===== src/rtl/freq_meas_pkg.sv =====
// freq_meas_pkg: shared prescaler encodings, terminal counts and synchroniser default for the frequency meter
package freq_meas_pkg;
    typedef enum logic [1:0] {
        DIV_1    = 2'b00,
        DIV_10   = 2'b01,
        DIV_100  = 2'b10,
        DIV_1000 = 2'b11
    } div_sel_e;
    localparam logic [9:0] TC_1 = 10'd0;
    localparam logic [9:0] TC_10 = 10'd9;
    localparam logic [9:0] TC_100 = 10'd99;
    localparam logic [9:0] TC_1000 = 10'd999;
    localparam int SYNC_STAGES_DEF = 2;
    function automatic logic [9:0] div_tc(input logic [1:0] sel);
        return sel == DIV_1 ? TC_1 : sel == DIV_10 ? TC_10 : sel == DIV_100 ? TC_100 : TC_1000;
    endfunction
endpackage


===== src/rtl/sig_input_conditioner_if.sv =====
// sig_input_conditioner_if: control/status bundle of the input conditioner
// edge_sel exists only when FREQ_EDGE_SEL_EN is defined
interface sig_input_conditioner_if;
    logic signal_in;
    logic filt_en;
    logic [1:0] div_sel;
    logic gate_restart;
    logic count_en;
    logic sig_sync;
    logic no_signal;
`ifdef FREQ_EDGE_SEL_EN
    logic edge_sel;
    modport master(output signal_in, filt_en, div_sel, gate_restart, edge_sel, input count_en, sig_sync, no_signal);
    modport slave(input signal_in, filt_en, div_sel, gate_restart, edge_sel, output count_en, sig_sync, no_signal);
`else
    modport master(output signal_in, filt_en, div_sel, gate_restart, input count_en, sig_sync, no_signal);
    modport slave(input signal_in, filt_en, div_sel, gate_restart, output count_en, sig_sync, no_signal);
`endif
endinterface


===== src/rtl/sig_glitch_filter.sv =====
// sig_glitch_filter: synchroniser chain followed by a consecutive-sample glitch filter
module sig_glitch_filter
    import freq_meas_pkg::*;
#(
    parameter int SYNC_STAGES = SYNC_STAGES_DEF,
    parameter int FILT_LEN = 4
) (
    input  logic fpga_clk,
    input  logic nreset,
    input  logic filt_en,
    input  logic d,
    output logic q
);
    localparam logic [3:0] LIM = 4'(FILT_LEN - 1);
    logic [SYNC_STAGES-1:0] s;
    logic [3:0] cnt;
    logic s_last;
    logic mis;
    logic flip;
    assign s_last = s[SYNC_STAGES-1];
    assign mis = s_last != q;
    assign flip = mis && cnt == LIM;
    // cnt tracks how long the synchronised level has disagreed with q
    always_ff @(posedge fpga_clk or negedge nreset) begin
        if (!nreset) begin
            s <= '0;
            cnt <= '0;
            q <= 1'b0;
        end else begin
            s <= {s[SYNC_STAGES-2:0], d};
            q <= (!filt_en || flip) ? s_last : q;
            cnt <= (filt_en && mis && !flip) ? cnt + 4'd1 : 4'd0;
        end
    end
endmodule


===== src/rtl/sig_input_conditioner.sv =====
// sig_input_conditioner: sync/filter, edge detect, decade prescaler and per-gate activity for the BCD counter
// FREQ_EDGE_SEL_EN adds edge_sel to count falling edges instead of rising ones
module sig_input_conditioner
    import freq_meas_pkg::*;
#(
    parameter int SYNC_STAGES = SYNC_STAGES_DEF,
    parameter int FILT_LEN = 4
) (
    input logic fpga_clk,
    input logic nreset,
    sig_input_conditioner_if.slave bus
);
    logic filt;
    logic filt_d;
    logic edge_det;
    logic chg;
    logic cen;
    logic act;
    logic nosig;
    logic [1:0] div_q;
    logic [9:0] pc;
    logic [9:0] base;
    logic [9:0] tc;
    logic hit;
    sig_glitch_filter #(.SYNC_STAGES(SYNC_STAGES), .FILT_LEN(FILT_LEN)) u_filt (
        .fpga_clk(fpga_clk),
        .nreset(nreset),
        .filt_en(bus.filt_en),
        .d(bus.signal_in),
        .q(filt)
    );
`ifdef FREQ_EDGE_SEL_EN
    logic sel_q;
    assign edge_det = sel_q ? (~filt & filt_d) : (filt & ~filt_d);
    assign chg = bus.div_sel != div_q || bus.edge_sel != sel_q;
    always_ff @(posedge fpga_clk or negedge nreset) begin
        if (!nreset) sel_q <= 1'b0;
        else sel_q <= bus.edge_sel;
    end
`else
    assign edge_det = filt & ~filt_d;
    assign chg = bus.div_sel != div_q;
`endif
    // a restart edge counts from zero so it becomes the first edge of the new gate
    assign tc = div_tc(div_q);
    assign base = bus.gate_restart ? 10'd0 : pc;
    assign hit = edge_det && base == tc;
    always_ff @(posedge fpga_clk or negedge nreset) begin
        if (!nreset) begin
            filt_d <= 1'b0;
            div_q <= DIV_1;
            pc <= '0;
            cen <= 1'b0;
            act <= 1'b0;
            nosig <= 1'b1;
        end else begin
            filt_d <= filt;
            div_q <= bus.div_sel;
            pc <= (chg || hit) ? 10'd0 : edge_det ? base + 10'd1 : base;
            cen <= !chg && hit;
            act <= bus.gate_restart ? edge_det : act | edge_det;
            nosig <= bus.gate_restart ? ~act : nosig;
        end
    end
    assign bus.count_en = cen;
    assign bus.sig_sync = filt;
    assign bus.no_signal = nosig;
endmodule


===== src/flat_wrapper.sv =====
// flat-port wrapper written by rule: the top's interface ports become plain ports
module sig_input_conditioner_flat import freq_meas_pkg::*;
#(
    parameter int SYNC_STAGES = SYNC_STAGES_DEF,
    parameter int FILT_LEN = 4
)
  (fpga_clk, nreset, bus_signal_in, bus_filt_en, bus_div_sel, bus_gate_restart, bus_count_en, bus_sig_sync, bus_no_signal);
  sig_input_conditioner_if bus_i ();
  input logic fpga_clk;
  input logic nreset;
  input wire logic [$bits(bus_i.signal_in)-1:0] bus_signal_in;
  input wire logic [$bits(bus_i.filt_en)-1:0] bus_filt_en;
  input wire logic [$bits(bus_i.div_sel)-1:0] bus_div_sel;
  input wire logic [$bits(bus_i.gate_restart)-1:0] bus_gate_restart;
  output wire logic [$bits(bus_i.count_en)-1:0] bus_count_en;
  output wire logic [$bits(bus_i.sig_sync)-1:0] bus_sig_sync;
  output wire logic [$bits(bus_i.no_signal)-1:0] bus_no_signal;
  assign bus_i.signal_in = bus_signal_in;
  assign bus_i.filt_en = bus_filt_en;
  assign bus_i.div_sel = bus_div_sel;
  assign bus_i.gate_restart = bus_gate_restart;
  assign bus_count_en = bus_i.count_en;
  assign bus_sig_sync = bus_i.sig_sync;
  assign bus_no_signal = bus_i.no_signal;
  sig_input_conditioner #(.SYNC_STAGES(SYNC_STAGES), .FILT_LEN(FILT_LEN)) u_core (.fpga_clk(fpga_clk), .nreset(nreset), .bus(bus_i));
endmodule

===== config.mk =====
export PLATFORM = ihp-sg13g2
export DESIGN_NAME = sig_input_conditioner_flat
export DESIGN_NICKNAME = d
export VERILOG_FILES = /design/src/rtl/freq_meas_pkg.sv /design/src/rtl/sig_input_conditioner_if.sv /design/src/rtl/sig_glitch_filter.sv /design/src/rtl/sig_input_conditioner.sv /design/src/flat_wrapper.sv
export SDC_FILE = /design/constraint.sdc
export NUM_CORES = 1
export LEC_CHECK = 0
export BUFFER_PORTS_ARGS = -buffer_cell sg13g2_buf_2
export CELL_PAD_IN_SITES_DETAIL_PLACEMENT = 2
export CELL_PAD_IN_SITES_GLOBAL_PLACEMENT = 2
export CORE_UTILIZATION = 26
export CTS_BUF_LIST = sg13g2_buf_4
export CTS_CLUSTER_SIZE = 4
export DETAILED_ROUTE_END_ITERATION = 16
export PLACE_DENSITY = 0.67
export SLEW_MARGIN = 5
export SYNTH_ARGS = -nofsm -noshare
export SYNTH_HDL_FRONTEND = slang
export SYNTH_SLANG_ARGS = --single-unit

===== constraint.sdc =====
create_clock -name fpga_clk -period 1.2 [get_ports fpga_clk]
set_input_delay 0.24 -clock fpga_clk [delete_from_list [all_inputs] [get_ports fpga_clk]]
set_output_delay 0.24 -clock fpga_clk [all_outputs]
set_load 0.02 [all_outputs]

==> results by group <==
STA
  – Hold Vio Cnt, Final: 0
  – Post-Route Setup TNS: 0 ns
  – Slew @ Worst Pin: 0.263 ns
  – Pins over their fanout limit: 0
  – Slew Viols, Final: 0
  – Minimum clock period: 1.13 ns
  – RSZ-0062 raised after global routing: false
  – Max Clock Skew: 0.00230 ns
  – # setup viols final: 0
  – Fin crit share: 94.1%
  – Relative slew margins: 89.5%
  – FMAX: 886 MHz

Critical path
  – Nature of the critical path startpoint: flop
  – Worst-path maximum fanout: 8
  – R2r setup slk: 0.07 ns
  – Required time worst endpoint: 1.28 ns
  – Critical path class: flop to flop
  – RR Endpoint: u_core.pc[5]
  – WP data arrival: 1.21 ns
  – R2R depth: 6
  – Reg2reg start: u_core.pc[8]
  – CP endpoint kind: flop

Floorplanning
  – Core ar.: 7680 µm²
  – Die height: 124 µm
  – Total die area: 15300 µm²
  – IO Count: 10
  – Die width: 124 µm
  – Well-Tap Cells: 0
  – Num rows: 23
  – Initial cell density of the core: 26.6%

Synthesis
  – Sequential share of the synthesized area: 55.2%
  – Cell count after synthesis: 111
  – Synth area leader: dfrbpq_1
  – Post-synthesis cell type count: 27
  – Syn nets: 118
  – Most frequent cells after synthesis: dfrbpq_1, nor2_1, nand2_1
  – Yosys top cell area share: 55.2%
  – Most frequent cell after synthesis: dfrbpq_1
  – Post-Syn Area: 2040 µm²
  – Ys flop type: dfrbpq_1
  – Mean area per synthesized cell: 18.4 µm²
  – Top cells by area, synth: dfrbpq_1, xor2_1, nor2_1
  – Synthesis Warnings: 1
  – Register bit total from synthesis: 23

Clock tree
  – Cts hold-fix bufs: 0
  – Clock Latency Late Sink: 0.19 ns
  – CTS clk-pin slew, worst paths: 0.04 ns
  – Total CTS buffers: 5
  – Maximum root-to-sink buffer count: 2
  – Clk Tree Root Cell: buf_4
  – Clock sink total: 23
  – CTS tree: built
  – CTS HTree Levels: 2

Pwr
  – VDD IR max: 3940 µV
  – Leakage: 341 nW
  – PwrDens: 667 nW/µm²
  – Design Power: 1.51 mW

Place
  – Port Buffer Count: 9
  – Dpl hpwl: 2650 µm
  – Placement Cell Area: 2160 µm²
  – RD Place Congestion: 0.463

Global route
  – Total track usage: 3.25%
  – Number of global-route vias before repair: 863
  – Initial antenna violation count: 0
  – Overflow after GRT: 0
  – Pin count of the biggest net entering global routing: 9
  – First-pass GRT wire length: 5460 µm

Route
  – DR pass1 iterations: 4
  – Iter 0 DRT Violations: 28
  – DRC: 0
  – Routed Antenna Nets: 0
  – DR vias/cell: 5.80
  – Via count: 783
  – Wire per inst: 25.2 µm
  – Total Wirelength: 3400 µm

Hold path
  – Hold Path Origin: bus_signal_in
  – WHS Endpoint: u_core.u_filt.s[0]
  – Hold Path Cell Cnt: 1
  – Worst min-delay path class: input pin to flop

Cells and area
  – Layout Utilization: 29.4%
  – Synth-to-Final Area Change: 10.5%
  – Fin nets: 143
  – Ratio of cells with drive above 1 in the final layout: 15.6%
  – Ant diodes: 0
  – Finished layout cell area: 2260 µm²

Outcome
  – Status: completed

Flow run
  – Max Cap Viol: 0
-- area by class of cell --
class	instances	area, µm²
Clock buffer	5	72.6
Clock inverter	1	5.44
Fill cell	541	5420
Inverter	6	32.7
Multi-Input combinational cell	80	840
Sequential cell	23	1130
Timing Repair Buffer	20	180
-- per-layer routing --
| layer | vias up | track usage [%] | wire [µm] | share of wire, % |
|---|---|---|---|---|
| Metal3 | 9 | 4.57 | 1350 | 40 |
| Metal1 | 433 | - | - | - |
| Metal4 | 0 | 0 | 42 | 1.2 |
| Metal2 | 341 | 9.01 | 2010 | 59 |
| Metal5 | - | 0 | 0 | 0 |
-- registers in the layout, indices dropped and copies added, names as in the netlist --
signal and flops:
u_core.bus.count_en 1, u_core.bus.no_signal 1, u_core.div_q 2, u_core.u_filt.s 2, u_core.u_filt.cnt 4, u_core.u_filt.q 1, u_core.pc 10, u_core.filt_d 1
u_core.act 1
-- critical path, cell delays in order, from the launching register on --
cell and delay [ns]:
dfrbpq_1 0.21, nor4_1 0.27, nand2_1 0.10, a21o_1 0.13, a22oi_1 0.14, buf_8 0.13
nor2_1 0.04
-- worst max path at each step --
| stage | startpoint | end | slack [ns] | cells after the start |
|---|---|---|---|---|
| global route | u_core.pc[7] | u_core.pc[5] | 0.008 | 6 |
| detailed placement | bus_gate_restart | u_core.pc[6] | 0.05 | 7 |
| global placement | bus_gate_restart | u_core.bus.count_en | 0.07 | 6 |
| finish | u_core.pc[8] | u_core.pc[5] | 0.07 | 6 |
| floorplan | bus_gate_restart | u_core.pc[9] | 0.12 | 6 |
| CTS | u_core.pc[8] | u_core.pc[5] | 0.06 | 6 |
-- kinds of logic (layout without fill, tap and decap cells) --
kind of cell	count (synthesis)	in the layout	share of synthesized area (%)
buffers and inverters	8	32	4.26
AO/OA/AOI/OAI	12	12	5.86
flip-flops	23	23	55.2
XOR/XNOR	15	15	10.7
multiplexers	1	1	0.888
AND/OR/NAND/NOR	52	52	23.2
-- where the power goes --
group	internal (mW)	switching, mW
Sequential	1.07	0.0162
Combinational	0.0463	0.0576
Clock	0.156	0.163
Total	1.27	0.237
-- cell usage in the layout (no fill, tap or decap), types with 5 or more instances in the layout --
cell type and instances:
buf_4 5, nand2_1 13, buf_1 9, dfrbpq_1 23, xnor2_1 6, buf_2 10
xor2_1 9, nor2_1 14, inv_1 7, o21ai_1 6
-- timing repair --
action | CTS | global route
setup buffers | 0 | 1
endpoints found under the hold margin | 0 | 0
resized for setup | 0 | 2
setup endpoints to repair | 0 | 2
-- per-stage QoR --
| step | cells | setup slack [ns] | hold WS, ns |
|---|---|---|---|
| detailed placement | 128 | 0.0460 | 0.188 |
| CTS | 134 | 0.0630 | 0.124 |
| global route | 135 | 0.00849 | 0.115 |
| finish | 135 | 0.0712 | 0.131 |
| global placement | 128 | 0.0699 | 0.186 |
| floorplan | 111 | 0.125 | 0.184 |
No activity file was read; power rests on OpenSTA's default activity.
